Note: the PDK is modified. The flow below ran on IHP SG13G2 with a modified .lib file, in which the cells' delays, pin capacitances and power were randomly rescaled. The results are therefore not those of the original IHP SG13G2. The other PDK files (.lef, .gds, wire RC) are unchanged.

==> src/rtl/axis_padder_pkg.sv <==
// Shared types and width helpers for the AXIS packet padder and its counters.
package axis_padder_pkg;

  typedef enum logic {
    PASS = 1'b0,
    PAD  = 1'b1
  } state_e;

  // Bits needed to hold 0..max_val; never less than one bit.
  function automatic int ctr_width(input int max_val);
    return (max_val < 1) ? 1 : $clog2(max_val + 1);
  endfunction

  function automatic int beat_ctr_width(input int min_beats);
    return ctr_width(min_beats);
  endfunction

endpackage

==> src/rtl/mod_counter.sv <==
// Modulo-MODULUS counter with enable and synchronous clear; wrap_o flags the
// enabled step that returns the count to zero.
module mod_counter
  import axis_padder_pkg::*;
#(
  parameter int  MODULUS = 4,
  localparam int W       = ctr_width(MODULUS - 1)
) (
  input  logic         clk,
  input  logic         rst_n,
  input  logic         en_i,
  input  logic         clr_i,
  output logic         wrap_o,
  output logic [W-1:0] value_o
);

  localparam logic [W-1:0] LAST = W'(MODULUS - 1);

  logic [W-1:0] value_q, value_d;

  assign wrap_o  = en_i && (value_q == LAST);
  assign value_o = value_q;

  always_comb begin
    value_d = value_q;
    if (clr_i) begin
      value_d = '0;
    end else if (en_i) begin
      value_d = (value_q == LAST) ? '0 : value_q + W'(1);
    end
  end

  // NOTE: sequential state uses non-blocking assignments so every flop samples
  // pre-edge values regardless of block ordering.
  always_ff @(posedge clk or negedge rst_n) begin
    if (!rst_n) value_q <= '0;
    else        value_q <= value_d;
  end

endmodule

==> src/rtl/axis_packet_padder.sv <==
// Pads AXIS packets with fill beats to at least MIN_BEATS and a multiple of
// ALIGN_BEATS. Optional fill statistics: define AXIS_PACKET_PADDER_STATS_EN.
module axis_packet_padder
  import axis_padder_pkg::*;
#(
  parameter int         AXIS_BYTES  = 1,
  parameter int         MIN_BEATS   = 60,
  parameter int         ALIGN_BEATS = 4,
  parameter logic [7:0] PAD_BYTE    = 8'h00
) (
  input  logic                    clk,
  input  logic                    sresetn,
  output logic                    axis_i_tready,
  input  logic                    axis_i_tvalid,
  input  logic                    axis_i_tlast,
  input  logic [AXIS_BYTES*8-1:0] axis_i_tdata,
  input  logic                    axis_o_tready,
  output logic                    axis_o_tvalid,
  output logic                    axis_o_tlast,
  output logic [AXIS_BYTES*8-1:0] axis_o_tdata
`ifdef AXIS_PACKET_PADDER_STATS_EN
  ,
  output logic [31:0]             pad_pkt_count,
  output logic [31:0]             pad_beat_count
`endif
);

  localparam int                    BW         = beat_ctr_width(MIN_BEATS);
  localparam int                    AW         = ctr_width(ALIGN_BEATS - 1);
  localparam logic [BW-1:0]         MIN_CNT    = BW'(MIN_BEATS);
  localparam logic [AW-1:0]         ALIGN_LAST = AW'(ALIGN_BEATS - 1);
  localparam logic [AXIS_BYTES*8-1:0] PAD_WORD = {AXIS_BYTES{PAD_BYTE}};

  if (ALIGN_BEATS < 1) begin : g_bad_align
    $error("axis_packet_padder: ALIGN_BEATS must be >= 1");
  end
  if (AXIS_BYTES < 1) begin : g_bad_bytes
    $error("axis_packet_padder: AXIS_BYTES must be >= 1");
  end

  state_e        state_q, state_d;
  logic [BW-1:0] beat_q, beat_d, beat_inc;
  logic [AW-1:0] align_val;
  logic          align_wrap_unused;
  logic          in_pad, xfer, below_min, need_pad, adv, clr;

  assign in_pad   = (state_q == PAD);
  assign xfer     = (in_pad || axis_i_tvalid) && axis_o_tready;
  assign beat_inc = (beat_q == MIN_CNT) ? beat_q : beat_q + BW'(1);

  // need_pad looks at the counters as they will be after this beat transfers.
  if (MIN_BEATS > 1) begin : g_min
    assign below_min = (beat_inc < MIN_CNT);
  end else begin : g_no_min
    assign below_min = 1'b0;
  end
  assign need_pad = below_min || (align_val != ALIGN_LAST);

  mod_counter #(
    .MODULUS (ALIGN_BEATS)
  ) u_align_ctr (
    .clk     (clk),
    .rst_n   (sresetn),
    .en_i    (adv),
    .clr_i   (clr),
    .wrap_o  (align_wrap_unused),
    .value_o (align_val)
  );

  // NOTE: every output of this block gets a default first, so no path through
  // the case statement can infer a latch.
  always_comb begin
    state_d       = state_q;
    beat_d        = beat_q;
    adv           = 1'b0;
    clr           = 1'b0;
    axis_o_tdata  = axis_i_tdata;
    axis_o_tvalid = axis_i_tvalid;
    axis_o_tlast  = axis_i_tlast && !need_pad;
    axis_i_tready = axis_o_tready;

    unique case (state_q)
      PASS: begin
        if (xfer) begin
          if (axis_i_tlast && !need_pad) begin
            clr = 1'b1;
          end else begin
            adv = 1'b1;
            if (axis_i_tlast) state_d = PAD;
          end
        end
      end
      PAD: begin
        axis_i_tready = 1'b0;
        axis_o_tvalid = 1'b1;
        axis_o_tdata  = PAD_WORD;
        axis_o_tlast  = !need_pad;
        if (xfer) begin
          if (!need_pad) begin
            clr     = 1'b1;
            state_d = PASS;
          end else begin
            adv = 1'b1;
          end
        end
      end
      default: state_d = PASS;
    endcase

    if (clr)      beat_d = '0;
    else if (adv) beat_d = beat_inc;
  end

  always_ff @(posedge clk or negedge sresetn) begin
    if (!sresetn) begin
      state_q <= PASS;
      beat_q  <= '0;
    end else begin
      state_q <= state_d;
      beat_q  <= beat_d;
    end
  end

`ifdef AXIS_PACKET_PADDER_STATS_EN
  logic [31:0] pad_pkt_q, pad_beat_q;

  always_ff @(posedge clk or negedge sresetn) begin
    if (!sresetn) begin
      pad_pkt_q  <= '0;
      pad_beat_q <= '0;
    end else begin
      if (!in_pad && state_d == PAD) pad_pkt_q  <= pad_pkt_q + 32'd1;
      if (in_pad && xfer)            pad_beat_q <= pad_beat_q + 32'd1;
    end
  end

  assign pad_pkt_count  = pad_pkt_q;
  assign pad_beat_count = pad_beat_q;
`endif

endmodule

==> config.mk <==
export PLATFORM = ihp-sg13g2
export DESIGN_NAME = axis_packet_padder
export DESIGN_NICKNAME = d
export VERILOG_FILES = /design/src/rtl/axis_padder_pkg.sv /design/src/rtl/mod_counter.sv /design/src/rtl/axis_packet_padder.sv
export SDC_FILE = /design/constraint.sdc
export NUM_CORES = 1
export LEC_CHECK = 0
export BUFFER_PORTS_ARGS = -buffer_cell sg13g2_buf_2
export CORE_AREA = 22 22 85 88
export CTS_CLUSTER_DIAMETER = 30
export DETAILED_ROUTE_END_ITERATION = 8
export DIE_AREA = 0 0 107 110
export GPL_TIMING_DRIVEN = 0
export LIB_FILES = /design/modified/sg13g2_stdcell_typ_1p20V_25C.lib
export PLACE_DENSITY = 0.46
export SYNTH_ARGS = -nofsm -noshare
export SYNTH_HDL_FRONTEND = slang
export SYNTH_SLANG_ARGS = --single-unit
export TNS_END_PERCENT = 50
==> constraint.sdc <==
create_clock -name clk -period 2.81 [get_ports clk]
set_input_delay 0.1405 -clock clk [delete_from_list [all_inputs] [get_ports clk]]
set_output_delay 0.1405 -clock clk [all_outputs]
set_load 0.01 [all_outputs]
==> ihp-sg13g2_excerpts/config.mk <==
# Excerpt of ihp-sg13g2/config.mk
# The design's config.mk overrides what is set with ?=.
export DONT_USE_CELLS += \
sg13g2_lgcp_1 \
sg13g2_sighold \
sg13g2_slgcp_1 \
sg13g2_dfrbp_2
export CORE_MARGIN ?= 17.5
export PLACE_DENSITY ?= 0.65
export MIN_ROUTING_LAYER    ?= Metal2
export MAX_ROUTING_LAYER    ?= Metal5
==> ihp-sg13g2_excerpts/tech.lef <==
# Excerpt of ihp-sg13g2/lef/sg13g2_tech.lef
LAYER Metal2
  TYPE ROUTING ;
  DIRECTION VERTICAL ;
  PITCH 0.48 ;
  WIDTH 0.20 ;
END Metal2
LAYER Metal3
  TYPE ROUTING ;
  DIRECTION HORIZONTAL ;
  PITCH 0.42 ;
  WIDTH 0.20 ;
END Metal3
LAYER Metal4
  TYPE ROUTING ;
  DIRECTION VERTICAL ;
  PITCH 0.48 ;
  WIDTH 0.20 ;
END Metal4
LAYER Metal5
  TYPE ROUTING ;
  DIRECTION HORIZONTAL ;
  PITCH 0.42 ;
  WIDTH 0.20 ;
END Metal5
# Excerpt of ihp-sg13g2/lef/sg13g2_stdcell.lef
SITE CoreSite
  CLASS CORE ;
  SIZE 0.48 BY 3.78 ;
END CoreSite
==> ihp-sg13g2_excerpts/setRC.tcl <==
# Excerpt of ihp-sg13g2/setRC.tcl
# kohm/um and pF/um, for estimates until the routed wires are extracted.
set_layer_rc -layer Metal2 -resistance 2.53519E-03 -capacitance 1.69121E-04
set_layer_rc -layer Metal3 -resistance 1.54329E-03 -capacitance 1.82832E-04
set_layer_rc -layer Metal4 -resistance 6.31424E-04 -capacitance 1.66454E-04
set_layer_rc -layer Metal5 -resistance 6.84051E-04 -capacitance 8.57431E-05
set_wire_rc -signal -resistance 2.07259E-03 -capacitance 1.73072E-04
set_wire_rc -clock -resistance 2.48603E-03 -capacitance 1.44812E-04
==> ihp-sg13g2_excerpts/modified/cells.lib <==
/* Modified .lib (not the original IHP SG13G2 values) */
/* An excerpt, not the whole library; the values are the modified ones that the flow read. Cells:
   for some kinds of gate, the type with the most instances after synthesis of run 1. Some cells of
   the worst setup path after synthesis of run 1 are included. Some of that path's arcs have their
   delay table, with only the index points near the path's slews and loads. The other tables are
   samples, cut to their first index points. Everything else is left out. */
/* /design/modified/sg13g2_stdcell_typ_1p20V_25C.lib (modified) */
library (sg13g2_stdcell_typ_1p20V_25C) {
  delay_model : table_lookup;
  capacitive_load_unit (1,pf);
  leakage_power_unit : "1pW";
  time_unit : "1ns";
  voltage_unit : "1V";
  nom_voltage : 1.2;
  power_lut_template (POWER_7x7ds1) {
    variable_1 : input_transition_time;
    variable_2 : total_output_net_capacitance;
  }
  lu_table_template (TIMING_DELAY_7x7ds1) {
    variable_1 : input_net_transition;
    variable_2 : total_output_net_capacitance;
  }
  power_lut_template (passive_POWER_7x1ds1) {
    variable_1 : input_transition_time;
  }
  cell (sg13g2_a21oi_1) {
    area : 9.072;
    cell_leakage_power : 125.925;
    pin (Y) {
      direction : "output";
      function : "!((A1*A2)+B1)";
      timing () {
        related_pin : "A2";
        timing_sense : negative_unate;
        timing_type : combinational;
        cell_fall (TIMING_DELAY_7x7ds1) {
          index_1 ("0.0966, 0.174, 0.3294");
          index_2 ("0.001, 0.0234");
          values ( \
            "0.124743, 0.302003", \
            "0.157304, 0.357628", \
            "0.202592, 0.449362" \
          );
        }
      }
    }
    pin (A1) {
      direction : "input";
      capacitance : 0.00346601;
      rise_capacitance : 0.00343381;
      fall_capacitance : 0.00349821;
    }
    pin (A2) {
      direction : "input";
      capacitance : 0.00350691;
      rise_capacitance : 0.00356019;
      fall_capacitance : 0.00345363;
    }
    pin (B1) {
      direction : "input";
      capacitance : 0.00331003;
      rise_capacitance : 0.00339112;
      fall_capacitance : 0.00322896;
    }
  }
  cell (sg13g2_and2_1) {
    area : 9.072;
    cell_leakage_power : 82.566;
    pin (X) {
      direction : "output";
      function : "(A*B)";
      timing () {
        related_pin : "A";
        timing_sense : positive_unate;
        timing_type : combinational;
        cell_rise (TIMING_DELAY_7x7ds1) {
          index_1 ("0.0186, 0.0966, 0.174");
          index_2 ("0.001, 0.0234");
          values ( \
            "0.0749162, 0.152643", \
            "0.111291, 0.190117", \
            "0.13516, 0.21492" \
          );
        }
      }
    }
    pin (A) {
      direction : "input";
      capacitance : 0.00249171;
      rise_capacitance : 0.00249348;
      fall_capacitance : 0.00248993;
    }
    pin (B) {
      direction : "input";
      capacitance : 0.0024854;
      rise_capacitance : 0.00253771;
      fall_capacitance : 0.00243309;
    }
  }
  cell (sg13g2_buf_1) {
    area : 7.2576;
    cell_leakage_power : 82.7377;
    pin (X) {
      direction : "output";
      function : "A";
    }
    pin (A) {
      direction : "input";
      capacitance : 0.00174281;
      rise_capacitance : 0.0017654;
      fall_capacitance : 0.00172022;
    }
  }
  cell (sg13g2_buf_4) {
    area : 14.5152;
    pin (X) {
      direction : "output";
      function : "A";
      timing () {
        related_pin : "A";
        timing_sense : positive_unate;
        timing_type : combinational;
        cell_fall (TIMING_DELAY_7x7ds1) {
          index_1 ("0.0186, 0.0966, 0.174, 0.3294");
          index_2 ("0.001, 0.0936");
          values ( \
            "0.0936669, 0.189969", \
            "0.149768, 0.247583", \
            "0.186787, 0.287731", \
            "0.239466, 0.347676" \
          );
        }
      }
    }
    pin (A) {
      direction : "input";
      capacitance : 0.00285066;
      rise_capacitance : 0.00297158;
      fall_capacitance : 0.00272973;
    }
  }
  cell (sg13g2_dfrbpq_1) {
    area : 48.9888;
    cell_leakage_power : 357.361;
    pin (Q) {
      direction : "output";
      function : "IQ";
      timing () {
        related_pin : "CLK";
        timing_sense : non_unate;
        timing_type : rising_edge;
        cell_rise (TIMING_DELAY_7x7ds1) {
          index_1 ("0.0186, 0.0966");
          index_2 ("0.001, 0.0234, 0.039");
          values ( \
            "0.209458, 0.296885, 0.354928", \
            "0.259803, 0.348001, 0.4062" \
          );
        }
      }
    }
    pin (CLK) {
      direction : "input";
      capacitance : 0.00326822;
      rise_capacitance : 0.00350383;
      fall_capacitance : 0.00299334;
      internal_power () {
        rise_power (passive_POWER_7x1ds1) {
          index_1 ("0.0186, 0.0966, 0.174");
          values ( \
            "0.0118201, 0.0114067, 0.011435" \
          );
        }
      }
    }
    pin (D) {
      direction : "input";
      capacitance : 0.00167515;
      rise_capacitance : 0.00166325;
      fall_capacitance : 0.00168707;
    }
    pin (RESET_B) {
      direction : "input";
      capacitance : 0.00600226;
      rise_capacitance : 0.00601398;
      fall_capacitance : 0.00599249;
    }
    ff (IQ,IQN) {
      clear : "RESET_B'";
      clocked_on : "CLK";
      next_state : "D";
    }
  }
  cell (sg13g2_inv_1) {
    area : 5.4432;
    cell_leakage_power : 42.2121;
    pin (Y) {
      direction : "output";
      function : "!(A)";
      timing () {
        related_pin : "A";
        timing_sense : negative_unate;
        timing_type : combinational;
        cell_rise (TIMING_DELAY_7x7ds1) {
          index_1 ("0.0186, 0.0966, 0.174");
          index_2 ("0.001, 0.0234");
          values ( \
            "0.0269398, 0.111215", \
            "0.0521818, 0.166866", \
            "0.0647917, 0.210949" \
          );
        }
      }
    }
    pin (A) {
      direction : "input";
      capacitance : 0.00217926;
      rise_capacitance : 0.00221859;
      fall_capacitance : 0.00213994;
    }
  }
  cell (sg13g2_mux2_1) {
    area : 18.144;
    cell_leakage_power : 157.657;
    pin (X) {
      direction : "output";
      function : "(!S*A0)+(S*A1)";
      timing () {
        related_pin : "A0";
        timing_sense : positive_unate;
        timing_type : combinational;
        cell_rise (TIMING_DELAY_7x7ds1) {
          index_1 ("0.0186, 0.0966");
          index_2 ("0.001, 0.0234, 0.039");
          values ( \
            "0.080873, 0.153164, 0.198604", \
            "0.117227, 0.189858, 0.235397" \
          );
        }
      }
    }
    pin (A0) {
      direction : "input";
      capacitance : 0.00278055;
      rise_capacitance : 0.00282301;
      fall_capacitance : 0.00273808;
    }
    pin (A1) {
      direction : "input";
      capacitance : 0.00288461;
      rise_capacitance : 0.0029269;
      fall_capacitance : 0.00284232;
    }
    pin (S) {
      direction : "input";
      capacitance : 0.00505031;
      rise_capacitance : 0.00509659;
      fall_capacitance : 0.00500403;
    }
  }
  cell (sg13g2_nand2_1) {
    area : 7.2576;
    cell_leakage_power : 41.4353;
    pin (Y) {
      direction : "output";
      function : "!(A*B)";
    }
    pin (A) {
      direction : "input";
      capacitance : 0.00251076;
      rise_capacitance : 0.00254705;
      fall_capacitance : 0.00247447;
    }
    pin (B) {
      direction : "input";
      capacitance : 0.00259096;
      rise_capacitance : 0.00269355;
      fall_capacitance : 0.00248837;
    }
  }
  cell (sg13g2_nand4_1) {
    area : 10.8864;
    pin (Y) {
      direction : "output";
      function : "!(A*B*C*D)";
      timing () {
        related_pin : "D";
        timing_sense : negative_unate;
        timing_type : combinational;
        cell_fall (TIMING_DELAY_7x7ds1) {
          index_1 ("0.0186, 0.0966, 0.174");
          index_2 ("0.001, 0.0234, 0.039");
          values ( \
            "0.127753, 0.401771, 0.590496", \
            "0.167543, 0.446577, 0.635858", \
            "0.19481, 0.482691, 0.672801" \
          );
        }
      }
    }
    pin (A) {
      direction : "input";
      capacitance : 0.0024978;
      rise_capacitance : 0.00252515;
      fall_capacitance : 0.00247043;
    }
    pin (B) {
      direction : "input";
      capacitance : 0.002619;
      rise_capacitance : 0.00270307;
      fall_capacitance : 0.00253491;
    }
    pin (C) {
      direction : "input";
      capacitance : 0.00263529;
      rise_capacitance : 0.00273043;
      fall_capacitance : 0.00254016;
    }
    pin (D) {
      direction : "input";
      capacitance : 0.00260943;
      rise_capacitance : 0.0027155;
      fall_capacitance : 0.00250336;
    }
  }
  cell (sg13g2_nor2b_1) {
    area : 9.072;
    cell_leakage_power : 134.166;
    pin (Y) {
      direction : "output";
      function : "!(A+!B_N)";
      timing () {
        related_pin : "A";
        timing_sense : negative_unate;
        timing_type : combinational;
        cell_rise (TIMING_DELAY_7x7ds1) {
          index_1 ("0.0186, 0.0966, 0.174");
          index_2 ("0.001, 0.0234, 0.039");
          values ( \
            "0.0342623, 0.163045, 0.250508", \
            "0.0565065, 0.197259, 0.284834", \
            "0.0684978, 0.229698, 0.318654" \
          );
        }
      }
      internal_power () {
        related_pin : "B_N";
        rise_power (POWER_7x7ds1) {
          index_1 ("0.0186, 0.0966, 0.174");
          index_2 ("0.001, 0.0234, 0.039");
          values ( \
            "0.00410389, 0.00426121, 0.00424997", \
            "0.00401018, 0.00421155, 0.00429966", \
            "0.00397881, 0.00416377, 0.00417019" \
          );
        }
      }
    }
    pin (A) {
      direction : "input";
      capacitance : 0.00289425;
      rise_capacitance : 0.00296741;
      fall_capacitance : 0.00282108;
    }
    pin (B_N) {
      direction : "input";
      capacitance : 0.00224327;
      rise_capacitance : 0.00227317;
      fall_capacitance : 0.00221338;
    }
  }
  cell (sg13g2_o21ai_1) {
    area : 9.072;
    cell_leakage_power : 103.845;
    pin (Y) {
      direction : "output";
      function : "!((A1+A2)*B1)";
      timing () {
        related_pin : "A1";
        timing_sense : negative_unate;
        timing_type : combinational;
        cell_rise (TIMING_DELAY_7x7ds1) {
          index_1 ("0.0186, 0.0966");
          index_2 ("0.001, 0.0234");
          values ( \
            "0.078873, 0.26388", \
            "0.112511, 0.302118" \
          );
        }
      }
      internal_power () {
        related_pin : "B1";
        rise_power (POWER_7x7ds1) {
          index_1 ("0.0186, 0.0966, 0.174");
          index_2 ("0.001, 0.0234, 0.039");
          values ( \
            "0.00112199, 0.00146223, 0.00145718", \
            "0.00102038, 0.00130586, 0.00133168", \
            "0.00111862, 0.00121003, 0.00130036" \
          );
        }
      }
    }
    pin (A1) {
      direction : "input";
      capacitance : 0.00364127;
      rise_capacitance : 0.00374131;
      fall_capacitance : 0.00354123;
    }
    pin (A2) {
      direction : "input";
      capacitance : 0.00360785;
      rise_capacitance : 0.00380974;
      fall_capacitance : 0.00340595;
    }
    pin (B1) {
      direction : "input";
      capacitance : 0.0034664;
      rise_capacitance : 0.00356359;
      fall_capacitance : 0.00336921;
    }
  }
  cell (sg13g2_or3_1) {
    area : 12.7008;
    pin (X) {
      direction : "output";
      function : "(A+B+C)";
      timing () {
        related_pin : "A";
        timing_sense : positive_unate;
        timing_type : combinational;
        cell_fall (TIMING_DELAY_7x7ds1) {
          index_1 ("0.0186, 0.0966");
          index_2 ("0.001, 0.0234, 0.039");
          values ( \
            "0.207425, 0.324338, 0.38342", \
            "0.249558, 0.366712, 0.426351" \
          );
        }
      }
    }
    pin (A) {
      direction : "input";
      capacitance : 0.00225698;
      rise_capacitance : 0.00226618;
      fall_capacitance : 0.00224778;
    }
    pin (B) {
      direction : "input";
      capacitance : 0.00219904;
      rise_capacitance : 0.00223101;
      fall_capacitance : 0.00216707;
    }
    pin (C) {
      direction : "input";
      capacitance : 0.00209068;
      rise_capacitance : 0.00217447;
      fall_capacitance : 0.0020069;
    }
  }
  cell (sg13g2_or4_1) {
    area : 14.5152;
    cell_leakage_power : 63.2956;
    pin (X) {
      direction : "output";
      function : "(A+B+C+D)";
    }
    pin (A) {
      direction : "input";
      capacitance : 0.00225143;
      rise_capacitance : 0.00226289;
      fall_capacitance : 0.00223997;
    }
    pin (B) {
      direction : "input";
      capacitance : 0.00217252;
      rise_capacitance : 0.00220306;
      fall_capacitance : 0.00214199;
    }
    pin (C) {
      direction : "input";
      capacitance : 0.00214402;
      rise_capacitance : 0.00218837;
      fall_capacitance : 0.00209968;
    }
    pin (D) {
      direction : "input";
      capacitance : 0.00207259;
      rise_capacitance : 0.00216332;
      fall_capacitance : 0.00198187;
    }
  }
  cell (sg13g2_xnor2_1) {
    area : 14.5152;
    cell_leakage_power : 138.285;
    pin (Y) {
      direction : "output";
      function : "!(A^B)";
      timing () {
        related_pin : "A";
        timing_sense : non_unate;
        timing_type : combinational;
        cell_rise (TIMING_DELAY_7x7ds1) {
          index_1 ("0.0186, 0.0966, 0.174");
          index_2 ("0.001, 0.0234");
          values ( \
            "0.070171, 0.240475", \
            "0.1057, 0.281972", \
            "0.127771, 0.317813" \
          );
        }
      }
    }
    pin (A) {
      direction : "input";
      capacitance : 0.00455365;
      rise_capacitance : 0.00458053;
      fall_capacitance : 0.00452677;
    }
    pin (B) {
      direction : "input";
      capacitance : 0.00412153;
      rise_capacitance : 0.00413878;
      fall_capacitance : 0.00410428;
    }
  }
}
(results with the modified .lib)
### After elaboration in Yosys (flattened, before gate mapping)

Cells that the tools add are included.

* bits in registers: 9
* word-level logic and storage cells: 41
* output and inout bits: 11

* reductions and logical operators: 6
* eq/ne operators: 3
* add/subtract/negate cells: 2
* bitwise operators: 1
* order comparisons: 1
* mux-type cells: 25

Operators with widths (count)
* 6-bit two-way mux: 3
* 1-bit two-way mux: 15
* 8-bit two-way mux: 1
* 6-bit by 1-bit adder with 6-bit output, second input constant: 1
* 6-bit == test, second input constant: 1
* 6-bit less-than comparator, second input constant: 1
* 2-bit two-way mux: 3
* 1-bit case mux with 2 select lines: 3
* 2-bit by 1-bit adder with 2-bit output, second input constant: 1
* 2-bit == test, second input constant: 1
* 1-bit logical AND: 2
* 1-bit logical OR: 2
* 2-bit != test, second input constant: 1
* 2-bit nonzero test: 1
* 1-bit zero test: 1
* 1-bit inverter: 1

### Longest topological paths before layout

Gate-level depths: netlist of run 1.

* depth in word-level cells: 11
* depth in mapped cells: 6
* gate-level depth less buffers: 5

### Modules after synthesis

A second synthesis of run 1 with hierarchy kept.

* cells, all modules: 75
* area total of the unflattened synthesis: 1054.2 um2

Modules (own cells, without submodules)
* axis_packet_padder: area each 876.4 um2, times used 1, cells an instance 66
* mod_counter: area each 177.8 um2, times used 1, cells an instance 9

### Worst setup path after synthesis of run 1

No wires, ideal clock.

* path kind: register to register
* start: register beat_q[5]
* end: register beat_q[3]
* data required time: 2.639 ns
* stages on the path, launching flop included: 6
* slack: 1.469 ns
* arrival time: 1.169 ns
* setup time: 0.171 ns
* clock period less this slack: 1.341 ns
* cell sequence: dfrbpq_1 -> nand4_1 -> buf_4 -> o21ai_1 -> a21oi_1 -> or3_1

* cells in the longest elaborated chain, start to end: 10

RTL lines
* start, declared: line axis_packet_padder.sv:42 `logic [BW-1:0] beat_q, beat_d, beat_inc;`
* start signal, assigned: line axis_packet_padder.sv:120 `beat_q <= beat_d;`
* 6-bit by 1-bit adder with 6-bit output / 6-bit == test (equally long branches): line axis_packet_padder.sv:49 `assign beat_inc = (beat_q == MIN_CNT) ? beat_q : beat_q + BW'(1);`
* 6-bit two-way mux (*): line axis_packet_padder.sv:49
* 6-bit less-than comparator: line axis_packet_padder.sv:53 `assign below_min = (beat_inc < MIN_CNT);`
* 1-bit logical OR: line axis_packet_padder.sv:57 `assign need_pad = below_min || (align_val != ALIGN_LAST);`
* 1-bit zero test
* 1-bit logical AND: line axis_packet_padder.sv:85 `if (axis_i_tlast && !need_pad) begin`
* 1-bit two-way mux: line axis_packet_padder.sv:85
* 1-bit two-way mux: line axis_packet_padder.sv:84 `if (xfer) begin`
* 1-bit case mux with 2 select lines: line axis_packet_padder.sv:82 `unique case (state_q)`
* 6-bit two-way mux / 2-bit nonzero test (equally long branches)

Mark *: on every way between the ends. The rest lies on a longest branch, timed or not. The select of a mux whose other input is x is not followed.
A chain may end at the register's enable or synchronous reset.

### Final worst setup path of run 1

* start: register beat_q[0]
* end: register beat_q[4]

Same word-level chain as after synthesis.

### Use of the excerpt's cells after synthesis of run 1

Cells by type
* dfrbpq_1: count 9, total area 440.9 um2
* nor2b_1: count 9, total area 81.6 um2
* o21ai_1: count 9, total area 81.6 um2
* a21oi_1: count 7, total area 63.5 um2
* buf_1: count 4, total area 29.0 um2
* inv_1: count 4, total area 21.8 um2
* xnor2_1: count 3, total area 43.5 um2
* nand2_1: count 3, total area 21.8 um2
* nand4_1: count 2, total area 21.8 um2
* and2_1: count 2, total area 18.1 um2
* mux2_1: count 1, total area 18.1 um2
* buf_4: count 1, total area 14.5 um2
* or4_1: count 1, total area 14.5 um2
* or3_1: count 1, total area 12.7 um2
* types not in the excerpt (8): count 20, total area 181.4 um2
* total: count 76, total area 1065.1 um2

### Cell delays on the worst setup path before layout of run 1

No wires, ideal clock.

* path kind: register to register
* launch clock arrival: 0.0000 ns

Arcs
* dfrbpq_1: timing arc CLK->Q, edge in and out rise->rise, slew at the input 0.0000 ns, load 0.0154 pF, cell delay 0.2534 ns
* nand4_1: timing arc D->Y, edge in and out rise->fall, slew at the input 0.0969 ns, load 0.0027 pF, cell delay 0.1892 ns
* buf_4: timing arc A->X, edge in and out fall->fall, slew at the input 0.1240 ns, load 0.0222 pF, cell delay 0.1855 ns
* o21ai_1: timing arc A1->Y, edge in and out fall->rise, slew at the input 0.0531 ns, load 0.0071 pF, cell delay 0.1449 ns
* a21oi_1: timing arc A2->Y, edge in and out rise->fall, slew at the input 0.1348 ns, load 0.0022 pF, cell delay 0.1513 ns
* or3_1: timing arc A->X, edge in and out fall->fall, slew at the input 0.0818 ns, load 0.0017 pF, cell delay 0.2451 ns

* arrival time: 1.1695 ns
* data required time: 2.6389 ns
* slack: 1.4694 ns

(results with the modified .lib)
==> results of run 1 <==
-- how the worst min path moves through the flow --
stage	start	to	slack, ns	depth (start not counted)
2_1_floorplan	sresetn	beat_q[0]$_DFFE_PN0P_	0.27	0
3_3_place_gp	u_align_ctr.value_o[1]$_DFFE_PN0P_	u_align_ctr.value_o[1]$_DFFE_PN0P_	0.38	1
3_5_place_dp	u_align_ctr.value_o[1]$_DFFE_PN0P_	u_align_ctr.value_o[1]$_DFFE_PN0P_	0.38	1
4_1_cts	sresetn	in_pad$_DFF_PN0_	0.14	1
5_1_grt	sresetn	in_pad$_DFF_PN0_	0.14	1
6_report	sresetn	in_pad$_DFF_PN0_	0.15	1
-- cells by family after synthesis --
family                    Yosys count  synth area share
buffers and inverters              10           0.06985
xor gates and xnor gates            3           0.04089
DFF                                 9            0.4140
AOI/OAI and AO/OA                  16            0.1363
and+or+nand+nor                    37            0.3220
muxes                               1           0.01704
-- flip-flops by register name, summed over array words and instances (netlist names) --
register	cells
in_pad	1
beat_q	6
u_align_ctr.value_o	2
-- cell usage in the layout, fill, tap and decap left out, drive strengths merged, types with 2 or more instances in the layout --
cell type and instances:
nand4 2, o21ai 9, nand2 3, inv 4, nor4 4, nor3 5, and2 2, xnor2 3
nor2b 9, buf 37, dfrbpq 9, a21oi 7, nor2 6
-- per-stage QoR --
stage / util / setup slack [ns] / total power, mW / instances
after floorplan: - / 1.469 / 0.4375 / 76
after global placement: 0.3152 / 1.335 / 0.5038 / 99
after detailed placement: 0.3224 / 1.226 / 0.5076 / 103
after CTS: 0.3327 / 1.196 / 0.5554 / 107
after global routing: 0.3327 / 1.071 / 0.5903 / 107
final: 0.3327 / 1.207 / 0.5526 / 107
-- worst max-delay path: cells and delay by family (launching register included) --
kind            cells  cell delay, ns
compound gates      2            0.23
buf+inv             2            0.42
flops               1            0.32
simple gates        2            0.47
-- report_power, final --
part / switching [mW] / internal [mW] / total (mW)
sequential: 0.0324 / 0.261 / 0.293
combinational: 0.127 / 0.0809 / 0.208
clock: 0.0304 / 0.0206 / 0.0511
-- layout make-up --
class                   instances  area share
repair buffers                 27      0.1768
multi-input cells              57      0.4089
plain buffers                   6     0.03914
flip-flops and latches          9      0.3279
inverters                       4     0.01619
clock buffers                   4     0.03104
-- metal layers --
metal | vias to the layer above | part of all wire | GRT usage
Metal1 | 330 | - | -
Metal2 | 275 | 0.46 | 0.06454
Metal3 | 5 | 0.53 | 0.05382
Metal4 | 0 | 0.0094 | 0
Metal5 | - | 0 | 0
==> flow_metrics.py, run 1 <==
metrics = {
    "clock_network": {
        "h-tree-depth": 1,
        "path_clk_slew_ns": 0.09,
        "cts_setup_buffers": 0,
        "cts_root_buf": "buf_2",
        "clock_latency_ns": 0.25,
        "cts_made_buffers": 3,
        "hold_buffers": 0,
        "cts_resized": 0,
        "cts.sinks": 9,
        "clockBufferDepth": 2,
        "cts_tree": "done",
    },
    "finish": {
        "fillers": 284,
        "seqCellArea_um2": 440.9,
        "stdcell_area_um2": 1344,
        "layout.nets": 121,
        "multi_input_area_um2": 549.8,
        "syn2layout_area_growth_pct": 26.24,
        "drive_above_1_share": 0.2710,
        "diodes": 0,
    },
    "setup_path": {
        "path_cells": "nand2_1 -> buf_1 -> buf_1 -> o21ai_1 -> a21oi_1 -> or4_1",
        "reg2reg_slack_ns": 1.21,
        "r2r-end": "beat_q[4]$_DFFE_PN0P_",
        "crit_fanout": 8,
        "critPathLaunchType": "register",
        "cp-endpoint": "beat_q[4]$_DFFE_PN0P_",
        "crit_type": "register to register",
        "max_stage_delay_ns": 0.32,
        "crit_slowest_cell": "dfrbpq_1",
        "rr_worst_depth": 6,
        "regToRegStartpoint": "beat_q[0]$_DFFE_PN0P_",
        "cp-end-kind": "register",
        "worstPathArrival_ns": 1.70,
        "path_common_cell": "buf_1",
        "startpoint": "beat_q[0]$_DFFE_PN0P_",
        "required_ns": 2.90,
    },
    "floorplanning": {
        "start_util": 0.2636,
        "taps": 0,
        "die-height_um": 110,
        "core_area_um2": 4041,
        "die_area_um2": 11770,
        "row_count": 17,
        "io_pins": 24,
        "chipWidth_um": 107,
    },
    "run_status": {
        "outcome": "finished, final reports clean",
    },
    "detailed_routing": {
        "drc": 0,
        "ant_nets": 0,
        "metal4_length_um": 23,
        "wl_metal3_um": 1315,
        "drtIter0Drc": 53,
        "firstDrtPassIters": 3,
        "wl_per_cell_um": 22.98,
        "drt-metal2-wl_um": 1120,
        "wirelength_um": 2459,
        "dr_total_vias": 610,
        "viasPerCell": 5.701,
    },
    "yosys": {
        "yosysWarnings": 1,
        "synth_common_cells": "9 x dfrbpq_1, 9 x nor2b_1, 9 x o21ai_1, 7 x a21oi_1, 6 x nor2_1",
        "synth_area_leaders": "dfrbpq_1 41%, nor2b_1 7.7%, o21ai_1 7.7%",
        "ys_ff_latch": 9,
        "syn_nets": 89,
        "synth_ff_type": "dfrbpq_1",
        "syn_area_per_cell_um2": 14.01,
        "yosysSeqAreaShare": 0.4140,
        "synth_top_area_share": 0.4140,
        "synth_area_leader_cell": "dfrbpq_1",
        "synthCells": 76,
        "synth_area_um2": 1065,
        "synth.distinct_cells": 22,
    },
    "global_route": {
        "grt_pass1_wl_um": 3729,
        "grt_pass1_vias": 613,
        "overflow": 0,
        "antenna_found_initial": 0,
        "grt_start_max_net_pins": 9,
        "grt_usage": 0.02938,
    },
    "timing": {
        "hold_viol_final": 0,
        "rsz0062_at_grt": "no",
        "drv_fanout": 0,
        "tightest_slew_ns": 0.3918,
        "fmax_mhz": 623.8,
        "tns_ns": 0,
        "period_share": 0.5705,
        "timing.final.max_slew_violations": 0,
        "skew_ns": 0.003271,
        "setup_viol": 0,
        "fin_crit_ns": 1.603,
        "relSlewSlack": 0.8437,
        "whs_ns": 0.1468,
    },
    "hold_path": {
        "hp-class": "primary input to asynchronous set/reset pin",
    },
    "power_and_ir_drop": {
        "powerDensity_nw_per_um2": 411.0,
        "p_leak_nw": 146.8,
        "ir_drop_v": 0.001006,
    },
    "placement": {
        "place_area_um2": 1303,
        "numPortBuffers": 23,
        "gp_routability_congestion": 0.5723,
        "dp_hpwl_um": 1995,
    },
    "run": {
        "cap_violations": 0,
    },
}
(Power assumes the default switching activity.)
==> inputs of run 2 (changes only) <==
Clock period 2.81 ns to 1.5 ns, I/O delays scaled along.
(results with the modified .lib)
==> flow_metrics.py, run 2 (same netlist as run 1, synthesis figures left out) <==
metrics = {
    "finish": {
        "mostFrequentLayoutCells": "27 x buf_2, 9 x nor2b_1, 9 x o21ai_1, 8 x buf_1, 7 x a21oi_1",
        "diodes": 0,
        "largest_reg_flops": 6,
        "syn2layout_area_growth_pct": 31.52,
        "mostFrequentLayoutCell": "buf_2",
        "regMostFlops": "beat_q",
        "final_cells": 109,
        "drive_above_1_share": 0.3670,
        "layout.nets": 123,
    },
    "run": {
        "cap_violations": 0,
    },
    "detailed_routing": {
        "viasPerCell": 5.523,
        "drc": 0,
        "ant_nets": 0,
        "dr_total_vias": 602,
        "firstDrtPassIters": 4,
        "wirelength_um": 2453,
        "wl_per_cell_um": 22.50,
        "drtIter0Drc": 48,
    },
    "clock_network": {
        "clock_latency_ns": 0.25,
        "cts_root_buf": "buf_2",
        "hold_buffers": 0,
        "clockBufferDepth": 2,
        "h-tree-depth": 1,
        "cts.sinks": 9,
        "cts_tree": "done",
        "cts_made_buffers": 3,
        "path_clk_slew_ns": 0.09,
    },
    "placement": {
        "dp_hpwl_um": 1995,
        "numPortBuffers": 23,
        "gp_routability_congestion": 0.5723,
        "place_ws_ns": -0.08409,
        "dp_cells": 103,
    },
    "run_status": {
        "outcome": "finished, final reports clean",
    },
    "setup_path": {
        "reg2reg_slack_ns": 0.1,
        "worstPathArrival_ns": 1.49,
        "regToRegStartpoint": "beat_q[0]$_DFFE_PN0P_",
        "crit_slowest_cell": "dfrbpq_2",
        "crit_type": "register to register",
        "rr_worst_depth": 6,
        "cp-end-kind": "register",
        "critPathLaunchType": "register",
        "max_stage_delay_ns": 0.31,
        "required_ns": 1.59,
        "crit_fanout": 8,
        "path_cells": "nand2_2 -> buf_1 -> buf_4 -> o21ai_1 -> a21oi_1 -> or4_1",
        "cpLargestDelayFamily": "simple AND/OR/NAND/NOR gates",
        "r2r-end": "beat_q[4]$_DFFE_PN0P_",
        "path_buf_inv": 2,
    },
    "timing": {
        "skew_ns": 0.002853,
        "rsz0062_at_grt": "no",
        "tightest_slew_ns": 0.3902,
        "setup_viol": 0,
        "period_share": 0.9338,
        "drv_fanout": 0,
        "hold_viol_final": 0,
        "fin_crit_ns": 1.401,
        "whs_ns": 0.08054,
        "fmax_mhz": 713.9,
        "timing.final.max_slew_violations": 0,
        "setup_ws_ns": 0.09925,
        "relSlewSlack": 0.8444,
    },
    "floorplanning": {
        "die-height_um": 110,
        "chipWidth_um": 107,
        "taps": 0,
        "start_util": 0.2636,
        "core_area_um2": 4041,
        "row_count": 17,
        "die_area_um2": 11770,
        "io_pins": 24,
    },
    "global_route": {
        "grt_pass1_vias": 616,
        "antenna_found_initial": 0,
        "overflow": 0,
        "grt_start_max_net_pins": 9,
        "grt_pass1_wl_um": 3736,
        "grt_usage": 0.02938,
    },
    "hold_path": {
        "hp-class": "primary input to asynchronous set/reset pin",
    },
    "power_and_ir_drop": {
        "p_leak_nw": 145.0,
        "powerDensity_nw_per_um2": 763.8,
        "ir_drop_v": 0.001610,
    },
}
## run 2: through the flow
step                        util  setup TNS [ns]  instance area (µm²)  power (mW)
after floorplan                -               0                 1065      0.8195
after global placement    0.3152               0                 1274      0.9438
after detailed placement  0.3224        -0.08409                 1303      0.9509
after CTS                 0.3350               0                 1354       1.049
after global routing      0.3467               0                 1401       1.144
final                     0.3467               0                 1401       1.070
## run 2: worst max path at each step
stage | slack (ns) | endpoint | from | depth (start not counted)
after floorplan | 0.16 | beat_q[3]$_DFFE_PN0P_ | beat_q[5]$_DFFE_PN0P_ | 5
after global placement | 0.03 | beat_q[3]$_DFFE_PN0P_ | beat_q[5]$_DFFE_PN0P_ | 5
after detailed placement | -0.08 | beat_q[4]$_DFFE_PN0P_ | beat_q[0]$_DFFE_PN0P_ | 6
after CTS | 0.004 | beat_q[4]$_DFFE_PN0P_ | beat_q[0]$_DFFE_PN0P_ | 6
after global routing | 0.0005 | axis_o_tlast | beat_q[5]$_DFFE_PN0P_ | 5
final | 0.1 | beat_q[4]$_DFFE_PN0P_ | beat_q[0]$_DFFE_PN0P_ | 6
## run 2: final cells by class
cell class,count,area [µm²]
repair buffers,29,275.8
plain buffers,6,52.62
flip-flops and latches,9,451.8
clock buffers,4,41.73
fillers,280,2640
multi-input cells,57,557.0
inverters,4,21.77
## run 2: power by group
part,switching [mW],total (mW),internal (mW)
combinational,0.247,0.415,0.168
sequential,0.0567,0.561,0.504
clock,0.0551,0.0939,0.0386
## run 2: timing repair
item | in CTS | in global routing
setup endpoints to repair | 3 | 4
pin swaps | 0 | 4
gates resized for setup | 4 | 9
cloned | 0 | 0
setup buffers | 0 | 2
## run 2: per-layer routing
layer	vias up	GRT usage	routed length, µm
Metal3	12	0.05414	1284
Metal5	-	0	0
Metal1	333	-	-
Metal2	257	0.06413	1120
Metal4	0	0	49
## run 2: worst reg2reg max path: cells and delay by family (launching register included)
family          cells  stage delay [ns]
compound gates      2             0.20
flops               1             0.31
simple gates        2             0.40
buf+inv             2             0.34
